## config.mk

```make
export PLATFORM = asap7
export DESIGN_NAME = mem_stage_top_flat
export DESIGN_NICKNAME = d
export VERILOG_FILES = /design/src/rtl/mem_stage_top_if.sv /design/src/rtl/mem_stage_top.sv /design/src/flat_wrapper.sv
export SDC_FILE = /design/constraint.sdc
export NUM_CORES = 1
export LEC_CHECK = 0
export ABC_AREA = 1
export BUFFER_PORTS_ARGS = -buffer_cell BUFx2_ASAP7_75t_R
export CAP_MARGIN = 15
export CORE_MARGIN = 2
export CORE_UTILIZATION = 51
export CORNER = TC
export CTS_CLUSTER_SIZE = 30
export DETAILED_ROUTE_END_ITERATION = 7
export MAX_ROUTING_LAYER = M5
export PLACE_DENSITY_LB_ADDON = 0.15
export SETUP_SLACK_MARGIN = 20.0
export SYNTH_ARGS = -nofsm -noshare
export SYNTH_HDL_FRONTEND = slang
export SYNTH_SLANG_ARGS = --single-unit
```

## constraint.sdc

```tcl
# times in ps, capacitances in fF
create_clock -name clk_i -period 465 [get_ports clk_i]
set_clock_uncertainty 5 [all_clocks]
set_input_delay 23.25 -clock clk_i [delete_from_list [all_inputs] [get_ports clk_i]]
set_output_delay 23.25 -clock clk_i [all_outputs]
set_load 1 [all_outputs]
```

## src/rtl/mem_stage_top_if.sv

```systemverilog
// mem_stage_top_if: data-memory port between the MEM stage and data memory.
//   dmem_req_o    stage -> mem  access request
//   dmem_we_o     stage -> mem  1 = write
//   dmem_addr_o   stage -> mem  word-aligned address
//   dmem_be_o     stage -> mem  byte enables
//   dmem_wdata_o  stage -> mem  lane-replicated store data
//   dmem_ack_i    mem -> stage  access complete, rdata valid this cycle
//   dmem_rdata_i  mem -> stage  read word
// Modports: master = MEM stage, slave = data memory.
interface mem_stage_top_if;
  logic        dmem_req_o;
  logic        dmem_we_o;
  logic [31:0] dmem_addr_o;
  logic [3:0]  dmem_be_o;
  logic [31:0] dmem_wdata_o;
  logic        dmem_ack_i;
  logic [31:0] dmem_rdata_i;

  modport master (
    output dmem_req_o, dmem_we_o, dmem_addr_o, dmem_be_o, dmem_wdata_o,
    input  dmem_ack_i, dmem_rdata_i
  );

  modport slave (
    input  dmem_req_o, dmem_we_o, dmem_addr_o, dmem_be_o, dmem_wdata_o,
    output dmem_ack_i, dmem_rdata_i
  );
endinterface

```

## src/rtl/mem_stage_top.sv

```systemverilog
// mem_stage_top: memory-access stage of the 5-stage RV32I pipeline.
// Issues load/store requests on the dmem port (byte-lane steering, load
// extension, misalignment detection), stalls upstream while memory is busy,
// and holds the MEM/WB register feeding writeback and forwarding.
// Ports:
//   clk_i, rst_i (async, active-high)
//   exmem_hold_i          EX/MEM holds its content at next edge (other stalls)
//   alu_result_i .. ex_valid_i   EX/MEM register contents
//   dmem                  data-memory port (master side)
//   mem_stall_o           combinational freeze of PC, IF/ID, ID/EX, EX/MEM
//   alu_result_o .. bus_err_o    MEM/WB register
// TIMEOUT: request cycles allowed before a bus error is declared (>=2).
module mem_stage_top #(
  parameter int TIMEOUT = 16
) (
  input  logic        clk_i,
  input  logic        rst_i,
  input  logic        exmem_hold_i,
  input  logic [31:0] alu_result_i,
  input  logic [31:0] store_data_i,
  input  logic [31:0] pc_address_i,
  input  logic        regwrite_i,
  input  logic [4:0]  rd_addr_i,
  input  logic [1:0]  memtoreg_i,
  input  logic        memread_i,
  input  logic        memwrite_i,
  input  logic [2:0]  width_select_i,
  input  logic        ex_valid_i,
  mem_stage_top_if.master dmem,
  output logic        mem_stall_o,
  output logic [31:0] alu_result_o,
  output logic [31:0] mem_data_o,
  output logic        regwrite_o,
  output logic [4:0]  rd_addr_o,
  output logic [1:0]  memtoreg_o,
  output logic        mem_valid_o,
  output logic        misaligned_o,
  output logic        bus_err_o
);

  localparam int CNT_W = $clog2(TIMEOUT + 1);

  typedef enum logic [1:0] {IDLE, WAIT, DONE} state_t;

  function automatic logic is_aligned(input logic [1:0] w, input logic [1:0] a);
    case (w)
      2'b00:   return 1'b1;
      2'b01:   return ~a[0];
      default: return a == 2'b00;
    endcase
  endfunction

  function automatic logic [3:0] lane_be(input logic [1:0] w, input logic [1:0] a);
    case (w)
      2'b00:   return 4'b0001 << a;
      2'b01:   return 4'b0011 << {a[1], 1'b0};
      default: return 4'b1111;
    endcase
  endfunction

  function automatic logic [31:0] lane_wdata(input logic [1:0] w, input logic [31:0] d);
    case (w)
      2'b00:   return {4{d[7:0]}};
      2'b01:   return {2{d[15:0]}};
      default: return d;
    endcase
  endfunction

  function automatic logic [31:0] load_extract(input logic [2:0] w, input logic [1:0] a,
                                               input logic [31:0] rdata);
    logic        [31:0] sh;
    logic signed [7:0]  b;
    logic signed [15:0] h;
    logic signed [31:0] ext;
    sh  = rdata >> {a, 3'b000};
    b   = sh[7:0];
    h   = sh[15:0];
    ext = 32'sd0;
    case (w)
      3'b000:  ext = b;
      3'b001:  ext = h;
      3'b100:  ext = {24'd0, sh[7:0]};
      3'b101:  ext = {16'd0, sh[15:0]};
      default: ext = rdata;
    endcase
    return ext;
  endfunction

  state_t           state_q, state_n;
  logic [CNT_W-1:0] cnt_q, cnt_n;
  logic             is_mem, aligned, access, misalign;
  logic             req, stall, retire, bus_err;
  logic [31:0]      wb_data;

  logic [31:0]      alu_result_p1, mem_data_p1;
  logic             regwrite_p1, vld_p1, misaligned_p1, bus_err_p1;
  logic [4:0]       rd_addr_p1;
  logic [1:0]       memtoreg_p1;

  assign is_mem   = memread_i | memwrite_i;
  assign aligned  = is_aligned(width_select_i[1:0], alu_result_i[1:0]);
  assign access   = ex_valid_i & is_mem & aligned;
  assign misalign = ex_valid_i & is_mem & ~aligned;

  always_ff @(posedge clk_i or posedge rst_i) begin
    if (rst_i) begin
      state_q <= IDLE;
      cnt_q   <= '0;
    end else begin
      state_q <= state_n;
      cnt_q   <= cnt_n;
    end
  end

  always_comb begin
    state_n = state_q;
    cnt_n   = cnt_q;
    case (state_q)
      IDLE: begin
        if (stall) begin
          state_n = WAIT;
          cnt_n   = CNT_W'(1);
        end else if (retire) begin
          state_n = exmem_hold_i ? DONE : IDLE;
        end
      end
      WAIT: begin
        if (retire) begin
          state_n = exmem_hold_i ? DONE : IDLE;
          cnt_n   = '0;
        end else begin
          cnt_n = cnt_q + 1'b1;
        end
      end
      DONE: begin
        if (!exmem_hold_i) state_n = IDLE;
      end
      default: state_n = IDLE;
    endcase
  end

  // In WAIT the request is withdrawn once the counter reaches TIMEOUT, so a
  // late ack in that cycle is ignored and the access retires as a bus error.
  always_comb begin
    req     = 1'b0;
    retire  = 1'b0;
    bus_err = 1'b0;
    case (state_q)
      IDLE: begin
        req    = access;
        retire = ex_valid_i & ~(access & ~dmem.dmem_ack_i);
      end
      WAIT: begin
        req     = cnt_q < CNT_W'(TIMEOUT);
        bus_err = ~req;
        retire  = bus_err | dmem.dmem_ack_i;
      end
      default: ;
    endcase
    stall = req & ~dmem.dmem_ack_i;
  end

  // Request and stall are gated by rst_i so they fall immediately on reset.
  assign dmem.dmem_req_o   = req & ~rst_i;
  assign mem_stall_o       = stall & ~rst_i;
  assign dmem.dmem_we_o    = memwrite_i;
  assign dmem.dmem_addr_o  = {alu_result_i[31:2], 2'b00};
  assign dmem.dmem_be_o    = lane_be(width_select_i[1:0], alu_result_i[1:0]);
  assign dmem.dmem_wdata_o = lane_wdata(width_select_i[1:0], store_data_i);

  always_comb begin
    wb_data = 32'd0;
    if (memtoreg_i == 2'b10)
      wb_data = pc_address_i + 32'd4;
    else if (memread_i & ~misalign & ~bus_err)
      wb_data = load_extract(width_select_i, alu_result_i[1:0], dmem.dmem_rdata_i);
  end

  // MEM/WB boundary
  always_ff @(posedge clk_i or posedge rst_i) begin
    if (rst_i) begin
      vld_p1        <= 1'b0;
      alu_result_p1 <= 32'd0;
      mem_data_p1   <= 32'd0;
      regwrite_p1   <= 1'b0;
      rd_addr_p1    <= 5'd0;
      memtoreg_p1   <= 2'd0;
      misaligned_p1 <= 1'b0;
      bus_err_p1    <= 1'b0;
    end else if (retire) begin
      vld_p1        <= 1'b1;
      alu_result_p1 <= alu_result_i;
      mem_data_p1   <= wb_data;
      regwrite_p1   <= regwrite_i & ~misalign & ~bus_err;
      rd_addr_p1    <= rd_addr_i;
      memtoreg_p1   <= memtoreg_i;
      misaligned_p1 <= misalign;
      bus_err_p1    <= bus_err;
    end else begin
      vld_p1        <= 1'b0;
      alu_result_p1 <= 32'd0;
      mem_data_p1   <= 32'd0;
      regwrite_p1   <= 1'b0;
      rd_addr_p1    <= 5'd0;
      memtoreg_p1   <= 2'd0;
      misaligned_p1 <= 1'b0;
      bus_err_p1    <= 1'b0;
    end
  end

  assign mem_valid_o  = vld_p1;
  assign alu_result_o = alu_result_p1;
  assign mem_data_o   = mem_data_p1;
  assign regwrite_o   = regwrite_p1;
  assign rd_addr_o    = rd_addr_p1;
  assign memtoreg_o   = memtoreg_p1;
  assign misaligned_o = misaligned_p1;
  assign bus_err_o    = bus_err_p1;

endmodule

```

## src/flat_wrapper.sv

```systemverilog
// flat-port wrapper written by rule: the top's interface ports become plain ports
module mem_stage_top_flat 
#(
  parameter int TIMEOUT = 16
)
  (clk_i, rst_i, exmem_hold_i, alu_result_i, store_data_i, pc_address_i, regwrite_i, rd_addr_i, memtoreg_i, memread_i, memwrite_i, width_select_i, ex_valid_i, mem_stall_o, alu_result_o, mem_data_o, regwrite_o, rd_addr_o, memtoreg_o, mem_valid_o, misaligned_o, bus_err_o, dmem_dmem_req_o, dmem_dmem_we_o, dmem_dmem_addr_o, dmem_dmem_be_o, dmem_dmem_wdata_o, dmem_dmem_ack_i, dmem_dmem_rdata_i);
  mem_stage_top_if dmem_i ();
  input  logic clk_i;
  input  logic rst_i;
  input  logic exmem_hold_i;
  input  logic [31:0] alu_result_i;
  input  logic [31:0] store_data_i;
  input  logic [31:0] pc_address_i;
  input  logic regwrite_i;
  input  logic [4:0] rd_addr_i;
  input  logic [1:0] memtoreg_i;
  input  logic memread_i;
  input  logic memwrite_i;
  input  logic [2:0] width_select_i;
  input  logic ex_valid_i;
  output logic mem_stall_o;
  output logic [31:0] alu_result_o;
  output logic [31:0] mem_data_o;
  output logic regwrite_o;
  output logic [4:0] rd_addr_o;
  output logic [1:0] memtoreg_o;
  output logic mem_valid_o;
  output logic misaligned_o;
  output logic bus_err_o;
  output wire logic [$bits(dmem_i.dmem_req_o)-1:0] dmem_dmem_req_o;
  output wire logic [$bits(dmem_i.dmem_we_o)-1:0] dmem_dmem_we_o;
  output wire logic [$bits(dmem_i.dmem_addr_o)-1:0] dmem_dmem_addr_o;
  output wire logic [$bits(dmem_i.dmem_be_o)-1:0] dmem_dmem_be_o;
  output wire logic [$bits(dmem_i.dmem_wdata_o)-1:0] dmem_dmem_wdata_o;
  input wire logic [$bits(dmem_i.dmem_ack_i)-1:0] dmem_dmem_ack_i;
  input wire logic [$bits(dmem_i.dmem_rdata_i)-1:0] dmem_dmem_rdata_i;
  assign dmem_dmem_req_o = dmem_i.dmem_req_o;
  assign dmem_dmem_we_o = dmem_i.dmem_we_o;
  assign dmem_dmem_addr_o = dmem_i.dmem_addr_o;
  assign dmem_dmem_be_o = dmem_i.dmem_be_o;
  assign dmem_dmem_wdata_o = dmem_i.dmem_wdata_o;
  assign dmem_i.dmem_ack_i = dmem_dmem_ack_i;
  assign dmem_i.dmem_rdata_i = dmem_dmem_rdata_i;
  mem_stage_top #(.TIMEOUT(TIMEOUT)) u_core (.clk_i(clk_i), .rst_i(rst_i), .exmem_hold_i(exmem_hold_i), .alu_result_i(alu_result_i), .store_data_i(store_data_i), .pc_address_i(pc_address_i), .regwrite_i(regwrite_i), .rd_addr_i(rd_addr_i), .memtoreg_i(memtoreg_i), .memread_i(memread_i), .memwrite_i(memwrite_i), .width_select_i(width_select_i), .ex_valid_i(ex_valid_i), .dmem(dmem_i), .mem_stall_o(mem_stall_o), .alu_result_o(alu_result_o), .mem_data_o(mem_data_o), .regwrite_o(regwrite_o), .rd_addr_o(rd_addr_o), .memtoreg_o(memtoreg_o), .mem_valid_o(mem_valid_o), .misaligned_o(misaligned_o), .bus_err_o(bus_err_o));
endmodule
```

# After elaboration in Yosys (flattened, before gate mapping)
# Cells that the tools add are included.
totals:
  reg_bits: 82
  output_inout_bits: 146
  wordCells: 78
classes:
  addsub: 2
  order_cmp: 1
  n_eq_ne: 9
  shifts: 3
  n_mux: 25
  bitwise_logic: 22
  reduce_logical: 6
op_table:
  columns: ["op", "count"]
  rows:
  - ["32-bit two-way mux", 4]
  - ["32-bit case mux with 4 select lines", 1]
  - ["32-bit case mux with 2 select lines", 1]
  - ["32-bit by 3-bit adder with 32-bit output (second input constant)", 1]
  - ["32-bit by 5-bit >> shifter with 16-bit output", 1]
  - ["5-bit two-way mux", 3]
  - ["1-bit AND", 12]
  - ["2-bit two-way mux", 5]
  - ["5-bit case mux with 2 select lines", 1]
  - ["1-bit NOT", 8]
  - ["4-bit case mux with 2 select lines", 1]
  - ["3-bit == test (second input constant)", 2]
  - ["2-bit zero test", 3]
  - ["1-bit case mux with 2 select lines", 3]
  - ["2-bit case mux with 3 select lines", 1]
  - ["5-bit by 1-bit adder with 5-bit output (second input constant)", 1]
  - ["5-bit less-than comparator (second input constant)", 1]
  - ["1-bit two-way mux", 5]
  - ["2-bit by 1-bit == test with 1-bit output (second input constant)", 2]
  - ["2-bit == test (second input constant)", 2]
  - ["1-bit by 2-bit left shift with 4-bit output (first input constant)", 1]
  - ["2-bit by 2-bit left shift with 4-bit output (first input constant)", 1]
  - ["3-bit by 1-bit == test with 1-bit output (second input constant)", 1]
  - ["3-bit zero test", 1]
  - ["other kinds (5)", 6]

# Longest topological paths before layout
# Gate-level depths: netlist (run 1).
logic_depth:
  ltp_word: 10
  depth_mapped: 9
  mapped_depth_nobuf: 8

# Least setup slack after synthesis (run 1)
# OpenSTA, ideal clock, no wires.
synth_path:
  kind: "in2out"
  start: "input rst_i"
  end: "output mem_stall_o"
  arrival_time_ps: 330.5
  path_slack_ps: 106.2
  path_stages: 2
  path_buffers: 0
  path_cell_list: "INVx1 -> AND3x1"
synth_between:
  elab_chain_cells: 2
synth_lines:
  columns: ["item", "line", "text"]
  rows:
  - ["start, declared", "flat_wrapper.sv:9", "input logic rst_i;"]
  - ["1-bit NOT", "mem_stage_top.sv:165", "assign mem_stall_o = stall & ~rst_i;"]
  - ["1-bit AND", "mem_stage_top.sv:165", null]
  - ["end, declared", "flat_wrapper.sv:21", "output logic mem_stall_o;"]
# Every way passes these cells.

# Final worst setup path (run 1)
layout_path:
  start: "register u_core.state_q[1]"
  end: "register u_core.mem_data_p1[2] (netlist: u_core.mem_data_o[2])"
layout_between:
  elab_chain_cells: 7
layout_lines:
  columns: ["item", "line", "text"]
  rows:
  - ["start, declared", "mem_stage_top.sv:89", "state_t state_q, state_n;"]
  - ["start signal, assigned", "mem_stage_top.sv:110", "state_q <= state_n;"]
  - ["2-bit by 1-bit == test with 1-bit output", "mem_stage_top.sv:148", "case (state_q)"]
  - ["1-bit two-way mux", "mem_stage_top.sv:148", null]
  - ["1-bit NOT", "mem_stage_top.sv:175", "else if (memread_i & ~misalign & ~bus_err)"]
  - ["1-bit AND", "mem_stage_top.sv:175", null]
  - ["32-bit two-way mux", "mem_stage_top.sv:175", null]
  - ["32-bit two-way mux", "mem_stage_top.sv:173", "if (memtoreg_i == 2'b10)"]
  - ["32-bit two-way mux (*)", "mem_stage_top.sv:190", "end else if (retire) begin"]
  - ["end signal, assigned", "mem_stage_top.sv:193", "mem_data_p1 <= wb_data;"]
  - ["end, declared", "mem_stage_top.sv:95", "logic [31:0] alu_result_p1, mem_data_p1;"]
# Mark *: on every way between the ends. The rest lies on a longest branch, timed or not.
# A chain may end at the register's enable or synchronous reset.

==> impl_metrics.toml, run 1 <==
[sta]
rsz0062_at_grt = "no"
hold_viol = 0
setup_tns_ps = 0
min_period_ps = 387.5
setup_violations = 0
worst_pin_slew_ps = 176.2
slew_headroom_pct = 44.94
report.final.slew_viol_count = 0
period_share_pct = 83.33
fmax_mhz = 2581
worst_slack_ps = 77.53

[clock_network]
cts.sinks = 82
clk_pin_slew_ps = 31
clock_path_buffers = 2
cts-root-buf = "BUFx4"
cts_tree = "done"
clk_latency_ps = 66
htreeDepth = 3
cts-resized-gates = 0
cts_buffers = 9

[power_and_ir_drop]
cellPowerDensity_nw_per_um2 = 4541
ir_worst_vdd_mv = 2.361
p_leak_uw = 0.09611

[status]
status = "completed"

[synthesis]
post-synth-top-count-cell = "INVx1"
synth_area_leaders = "DFFASRHQNx1, NAND2x1, AND2x2, AOI21x1, OAI21x1"
syn_area_um2 = 94.10
yosysTopAreaCell = "DFFASRHQNx1"
synthCells = 784
ys_warn_count = 1
synth_compound_area_share_pct = 22.19
synth_xor_xnor_area_share_pct = 1.023
yosysTopAreaCellShare_pct = 33.03
ys_top_cells_by_count = "INVx1, NAND2x1, AND2x2"
synthFlopType = "DFFASRHQNx1"
seq_area_frac_synth_pct = 33.03
synth_comb_area_leader = "simple AND/OR/NAND/NOR gates"
syn_avg_cell_area_um2 = 0.1200
synth_fa_ha_area_share_pct = 0
yosysUniqueCellTypes = 33
async_reset_ff_share_pct = 100.0
synth-simple-area-share_pct = 30.66
ys_ff_latch = 82

[floorplan]
fp.dieW_um = 17.58
start_util_pct = 52.69
die_area_um2 = 309.2
ioPinCount = 292
core-area_um2 = 178.6
die_y_um = 17.58
rows = 49

[drt]
antenna_left = 0
wl_m3_um = 1251
routed_wl_um = 2970
first_iter_violations = 136
routed-wl-m4_um = 511
m2Wirelength_um = 1053
drt-vias-per-instance = 6.243
post-route-drc-count = 0
vias = 8715
first_pass_iters = 4
wl_per_cell_um = 2.128

[grt]
grt_overflow = 0
grt_max_degree = 55
grt_use_total_pct = 14.50
grt_pass1_vias = 8247
grt_first_pass_wirelength_um = 4335

[placed_design]
dp_hpwl_um = 2253
globalplace.congestion = 0.6702
postPlaceCellArea_um2 = 116.0
preCtsSetupSlack_ps = 115.3
portBuffers = 289

[worst_setup_path]
crit_required_ps = 511
critPathMaxFanout = 24
crit_type = "flop to flop"
arrival_ps = 434
end_kind = "flop"
cp-start-kind = "flop"

[finish]
design_area_um2 = 132.3
finalNetCount = 1439
antenna_cells = 0
syn_to_final_growth_pct = 40.58
final_util_pct = 74.07
drive_above_1_share_pct = 47.61

[run]
drv_cap = 0

[worst_hold_path]
hold_class = "input pin to flop"
-- repair_timing --
| action | CTS | global route |
|---|---|---|
| setup endpoints to repair | 0 | 0 |
| setup buffers | 0 | 0 |
| hold buffers | 175 | 14 |
| hold endpoints to repair | 102 | 14 |
-- state kept, by name, indices dropped and copies added (netlist names) --
register / flops
u_core.alu_result_o: 32
u_core.regwrite_o: 1
u_core.memtoreg_o: 2
u_core.rd_addr_o: 5
u_core.bus_err_o: 1
u_core.cnt_q: 5
u_core.mem_valid_o: 1
u_core.mem_data_o: 32
u_core.misaligned_o: 1
u_core.state_q: 2
-- layout make-up --
cell class                      count  area (µm²)
Clock buffer                        9      0.9185
Clock inverter                      7       1.633
Fill cell                        1017       46.32
Inverter                          130       5.817
Multi-Input combinational cell    500       50.69
Sequential cell                    82       31.08
Tap cell                           98       2.858
Tie cell                           84       3.674
Timing Repair Buffer              486       35.60
-- cell usage in the layout, fill, tap and decap left out, types with 2 or more instances in the layout --
master,synthesis,layout
NAND2x1,109,109
OA21x2,4,4
OR3x1,10,10
DFFASRHQNx1,82,82
CKINVDCx6p67,0,2
INVx1,125,124
INVx2,4,5
BUFx2,55,478
OR2x2,3,3
AOI21x1,64,64
NOR3x1,10,10
NOR2x1,71,71
AO21x1,36,36
AND2x2,89,89
AOI22x1,11,11
AO221x1,8,8
NAND2x2,4,4
BUFx3,5,7
AND3x1,6,6
BUFx4,0,9
XOR2x2,5,5
INVx4,0,2
NAND3x1,4,4
OAI22x1,3,3
NOR2x2,3,3
OAI21x1,57,57
TIELOx1,1,2
TIEHIx1,1,82
-- worst paths after layout --
check                                       from                 endpoint  slack (ps)  cells past startpoint
max                            u_core.state_q[1]     u_core.mem_data_o[2]          78                      9
min                        dmem_dmem_rdata_i[21]    u_core.mem_data_o[13]           2                      5
max reg2reg                    u_core.state_q[1]     u_core.mem_data_o[2]          78                      9
min reg2reg                      u_core.cnt_q[0]          u_core.cnt_q[0]          69                      1
max in group asynchronous                  rst_i  u_core.alu_result_o[25]         298                      5
min in group asynchronous                  rst_i      u_core.rd_addr_o[0]          12                      4
-- worst max-delay path: stages, from the launching register on --
cell	delay [ps]
DFFASRHQNx1	86
INVx5	23
NOR2x2	20
NAND2x2	23
NAND3x2	31
NOR2x2	88
OAI21x1	27
BUFx2	27
AOI21x1	12
BUFx2	23
-- per-stage QoR --
step / power, µW / instances / hold WS [ps]
finish: 600.8 / 1396 / 1.561
global route: 623.6 / 1396 / -0.3985
global placement: 430.5 / 1191 / 38.91
floorplan: 365.2 / 866 / 20.59
detailed placement: 432.6 / 1191 / 39.08
CTS: 595.6 / 1382 / 0.01778
-- metal layers --
metal / vias up / part of all wire [%] / GRT usage (%)
M5: 0 / 5.2 / 3.309
M2: 4518 / 35 / 25.11
M6: 0 / 0 / -
M7: - / 0 / -
M1: 3332 / - / -
M4: 128 / 17 / 6.505
M3: 737 / 42 / 20.02
-- cell families (layout without fill, tap and decap cells) --
| kind of cell | Yosys count | after routing |
|---|---|---|
| AOI/OAI and AO/OA | 183 | 183 |
| xor gates and xnor gates | 6 | 6 |
| other | 2 | 84 |
| DFF | 82 | 82 |
| buffers and inverters | 200 | 632 |
| and+or+nand+nor | 311 | 311 |
-- where the power goes --
part	internal, µW	leakage, µW	switching (µW)
combinational	129	0.0814	144
sequential	179	0.0126	14.5
clock	46.5	0.00214	88.7
(Power assumes the default switching activity.)
==> inputs of run 2 (changes only) <==
CORE_UTILIZATION = 46   (was 51)
clock period = 330 ps   (was 465 ps; I/O delays follow)
==> run 2 against run 1 <==
Net effect:
- die area rose by 8.3%
- setup slack got worse by 44 ps
- sequential cell count did not move
- design area rose by 1.8%
- sequential power rose by 41%
- highest routed layer unchanged
==> impl_metrics.toml, run 2 (same netlist as run 1, synthesis figures left out) <==
[status]
status = "completed"

[placed_design]
globalplace.congestion = 0.6551
preCtsSetupSlack_ps = 25.43
portBuffers = 289
dp_hpwl_um = 2286

[drt]
m2Wirelength_um = 1085
antenna_left = 0
vias = 8714
wl_per_cell_um = 2.043
first_iter_violations = 129
routed-wl-m4_um = 508
wl_m3_um = 1216
drt-vias-per-instance = 6.060
post-route-drc-count = 0
first_pass_iters = 5
routed_wl_um = 2938

[worst_setup_path]
critPathMaxFanout = 5
end_kind = "output port"
r2r_setup_slack_ps = 38
crit_type = "flop to output port"
crit_required_ps = 309
r2r-start = "u_core.state_q[1]"
cp-start-kind = "flop"
cp-startpoint = "u_core.state_q[1]"
r2r_cells = 9
arrival_ps = 275

[sta]
report.final.slew_viol_count = 0
setup_tns_ps = 0
min_period_ps = 296.6
worst_slack_ps = 33.35
fmax_mhz = 3371
hold_viol = 0
slew_headroom_pct = 53.20
setup_violations = 0
worst_pin_slew_ps = 149.7
rsz0062_at_grt = "no"
period_share_pct = 89.89

[clock_network]
clk_latency_ps = 65
cts-root-buf = "BUFx4"
cts_buffers = 9
htreeDepth = 3
cts_tree = "done"
clk_pin_slew_ps = 27
clock_path_buffers = 2
cts.sinks = 82

[finish]
layout_common_cells = "BUFx2, INVx1, NAND2x1"
antenna_cells = 0
final_common_cell = "BUFx2"
drive_above_1_share_pct = 49.10
finalNetCount = 1475
syn_to_final_growth_pct = 43.07

[power_and_ir_drop]
p_sw_uw = 329.4
p_leak_uw = 0.09811
switching_share_pct = 39.16
power_frac_clock_pct = 21.5
internal_power_uw = 511.8
seqPwrFrac_pct = 32.3
p_total_uw = 841.4
ir_worst_vdd_mv = 2.211
cellPowerDensity_nw_per_um2 = 6249
p_comb_share_pct = 46.2

[floorplan]
start_util_pct = 47.19
rows = 52
core-area_um2 = 199.4
fp.dieW_um = 18.30
ioPinCount = 292
die_area_um2 = 335.0
die_y_um = 18.30

[run]
drv_cap = 0

[worst_hold_path]
hold_class = "input pin to flop"
worst_hold_path.num_cells = 5
min-delay-start = "pc_address_i[4]"

[grt]
grt_overflow = 0
grt_pass1_vias = 8439
grt_use_total_pct = 13.72
grt_first_pass_wirelength_um = 4534
grt_max_degree = 83
run 2: power by group through the flow:
| stage | Combinational [µW] | Sequential (µW) | Clock (µW) |
|---|---|---|---|
| 3_3_place_gp | 335 | 277 | 0 |
| 3_5_place_dp | 337 | 277 | 0 |
| 4_1_cts | 381 | 271 | 182 |
| 5_1_grt | 410 | 273 | 191 |
| 6_report | 389 | 272 | 181 |
| 2_1_floorplan | 239 | 275 | 0 |
run 2: stage by stage:
stage          cell area [µm²]  hold slack, ps  std cells  util (%)
5_1_grt                  134.6          0.3623       1438     67.52
3_5_place_dp             116.7           33.43       1202     58.55
4_1_cts                  133.6          0.3972       1426     66.98
6_report                 134.6           1.428       1438     67.52
2_1_floorplan            97.70           13.84        866         -
3_3_place_gp             116.7           33.31       1202     58.55
run 2: what timing repair did:
item	CTS	global route
hold buffers	208	8
gates resized for setup	0	3
endpoints found under the setup margin	0	53
setup buffers	0	4
endpoints found under the hold margin	156	8
run 2: area by class of cell:
class	instances	area [µm²]
clock buffers	11	1.196
well taps	104	3.033
clock inverters	5	0.4520
fillers	1151	64.76
flip-flops and latches	82	31.08
tie cells	84	3.674
inverters	130	5.817
multi-input cells	500	50.81
repair buffers	522	38.56
run 2: worst paths after layout:
kind                                           to
max in group asynchronous  u_core.alu_result_o[6]
setup reg to reg            u_core.mem_data_o[10]
hold reg to reg                   u_core.cnt_q[0]
hold / removal               u_core.mem_data_o[4]
min in group asynchronous         u_core.cnt_q[2]
setup / recovery                  dmem_dmem_req_o
run 2: layer usage:
layer | part of all wire [%] | up-vias | track usage, %
M6 | 0 | 0 | -
M1 | - | 3404 | -
M2 | 37 | 4514 | 23.62
M7 | 0 | - | -
M3 | 41 | 698 | 18.51
M5 | 4.3 | 0 | 2.876
M4 | 17 | 98 | 7.089
run 2: worst max-delay path: stages (launching register included):
cell         delay, ps
DFFASRHQNx1         86
INVx5               19
NOR2x2              19
NAND2x1             20
OAI21x1             21
AND2x2              24
BUFx2               19
==> inputs of run 3 (changes only) <==
CELL_PAD_IN_SITES_DETAIL_PLACEMENT = 0   (was not set)
CELL_PAD_IN_SITES_GLOBAL_PLACEMENT = 1   (was not set)
CORE_UTILIZATION = 34   (was 46)
TNS_END_PERCENT = 30   (was not set)
==> run 3 against run 2 <==
Net effect:
- global-route usage decreased by 2.7 points
- non-clock buffer count is 8 higher
- sequential cell count unchanged
- count of clock-buffer cells in the layout down 1
- critical path type is now flop to flop
==> impl_metrics.toml, run 3 (same netlist as run 1, synthesis figures left out) <==
[clock_network]
cts-root-buf = "BUFx4"
clk_pin_slew_ps = 30
cts_buffers = 9
cts_tree = "done"
cts.sinks = 82
htreeDepth = 3
clk_latency_ps = 65
clock_path_buffers = 2

[worst_setup_path]
critical_path.max_stage_delay_ps = 78
crit_type = "flop to flop"
end_kind = "flop"
critPathMaxFanout = 24
cp_slowest_cell = "DFFASRHQNx1"
worstPathCellList = "INVx5, NOR2x2, NAND2x2, NAND3x2, NOR2x2, BUFx6f, OAI21x1, AOI21x1"
cpMostUsedCell = "NOR2x2"
crit_family = "simple AND/OR/NAND/NOR gates"
arrival_ps = 338
cp-start-kind = "flop"
r2r_cells = 8
path_depth = 8
critical_path_buf_inv_count = 2
crit_required_ps = 371

[status]
status = "completed"

[finish]
finalNetCount = 1483
layout_common_cells = "BUFx2, INVx1, NAND2x1"
seqCellArea_um2 = 31.08
antenna_cells = 0
multi_input_area_um2 = 50.69
final_common_cell = "BUFx2"
drive_above_1_share_pct = 49.33
final_util_pct = 49.74
instances_no_fill = 1464
syn_to_final_growth_pct = 44.33
num-fill-cells = 1604

[sta]
rsz0062_at_grt = "no"
report.final.slew_viol_count = 0
hold_slack_ps = 1.938
period_share_pct = 90.06
fmax_mhz = 3365
setup_tns_ps = 0
worst_pin_slew_ps = 140.4
min_period_ps = 297.2
slew_headroom_pct = 56.12
setup_violations = 0
hold_viol = 0

[floorplan]
start_util_pct = 34.46
ioPinCount = 292
rows = 61
die_y_um = 20.64
die_area_um2 = 425.8
core-area_um2 = 273.0
fp.dieW_um = 20.64

[placed_design]
portBuffers = 289
dp_hpwl_um = 2452
dpl.cell_count = 1224
globalplace.congestion = 0.6282

[drt]
post-route-drc-count = 0
routed_wl_um = 3035
vias = 8604
wl_per_cell_um = 2.073
drt-vias-per-instance = 5.877
first_iter_violations = 139
antenna_left = 0
first_pass_iters = 2

[grt]
grt_first_pass_wirelength_um = 4601
grt_max_degree = 68
grt_pass1_vias = 8343
grt_use_total_pct = 11.03
grt_overflow = 0

[power_and_ir_drop]
ir_worst_vdd_mv = 3.677
cellPowerDensity_nw_per_um2 = 6233
p_leak_uw = 0.09885

[worst_hold_path]
worst_hold_path.num_cells = 5
hold_class = "input pin to flop"

[run]
drv_cap = 0
run 3: per-stage QoR:
stage / cell area [µm²] / total power [µW] / setup WS (ps)
floorplan: 97.70 / 514.4 / 41.84
global placement: 117.7 / 621.0 / 24.25
detailed placement: 117.7 / 621.5 / 20.71
CTS: 135.7 / 854.7 / 20.17
global route: 135.8 / 885.9 / 20.56
finish: 135.8 / 846.5 / 32.79
run 3: worst paths after layout:
path	startpoint	to	slack (ps)
setup / recovery	u_core.state_q[1]	u_core.mem_data_o[28]	33
hold / removal	pc_address_i[7]	u_core.mem_data_o[7]	2
setup reg to reg	u_core.state_q[1]	u_core.mem_data_o[28]	33
hold reg to reg	u_core.cnt_q[0]	u_core.cnt_q[0]	67
max in group asynchronous	rst_i	u_core.alu_result_o[0]	257
min in group asynchronous	rst_i	u_core.mem_data_o[16]	11
run 3: per-layer routing:
metal	part of all wire (%)	routed length [µm]	vias to the layer above	global-route usage (%)
M5	5.2	159	0	2.731
M2	42	1269	4540	19.83
M1	-	-	3420	-
M3	40	1210	514	14.45
M4	13	395	130	4.958
M6	0	0	0	-
M7	0	0	-	-
run 3: final cells by class:
cell class              instances  area share (%)
inverters                     130           4.294
multi-input cells             500           37.33
repair buffers                530           28.90
clock buffers                  10          0.8266
tie cells                      84           2.705
well taps                     122           2.619
clock inverters                 6          0.4401
flip-flops and latches         82           22.89
run 3: timing repair:
| action | 4_1_cts | 5_1_grt |
|---|---|---|
| endpoints found under the hold margin | 89 | 1 |
| hold buffers | 222 | 1 |
| setup endpoints to repair | 0 | 55 |
| setup buffers | 0 | 1 |
| resized for setup | 0 | 0 |
run 3: tightest hold or removal path, cell delays in order:
cell	delay, ps
BUFx2	15
BUFx2	21
INVx1	9
AO21x1	20
AOI21x1	10
run 3: power by group:
group | switching (µW) | leakage (µW) | total [µW] | internal [µW]
clock | 114 | 0.00212 | 187 | 72.6
sequential | 18.6 | 0.0126 | 270 | 252
combinational | 201 | 0.0841 | 389 | 188
total | 334 | 0.0988 | 846 | 513
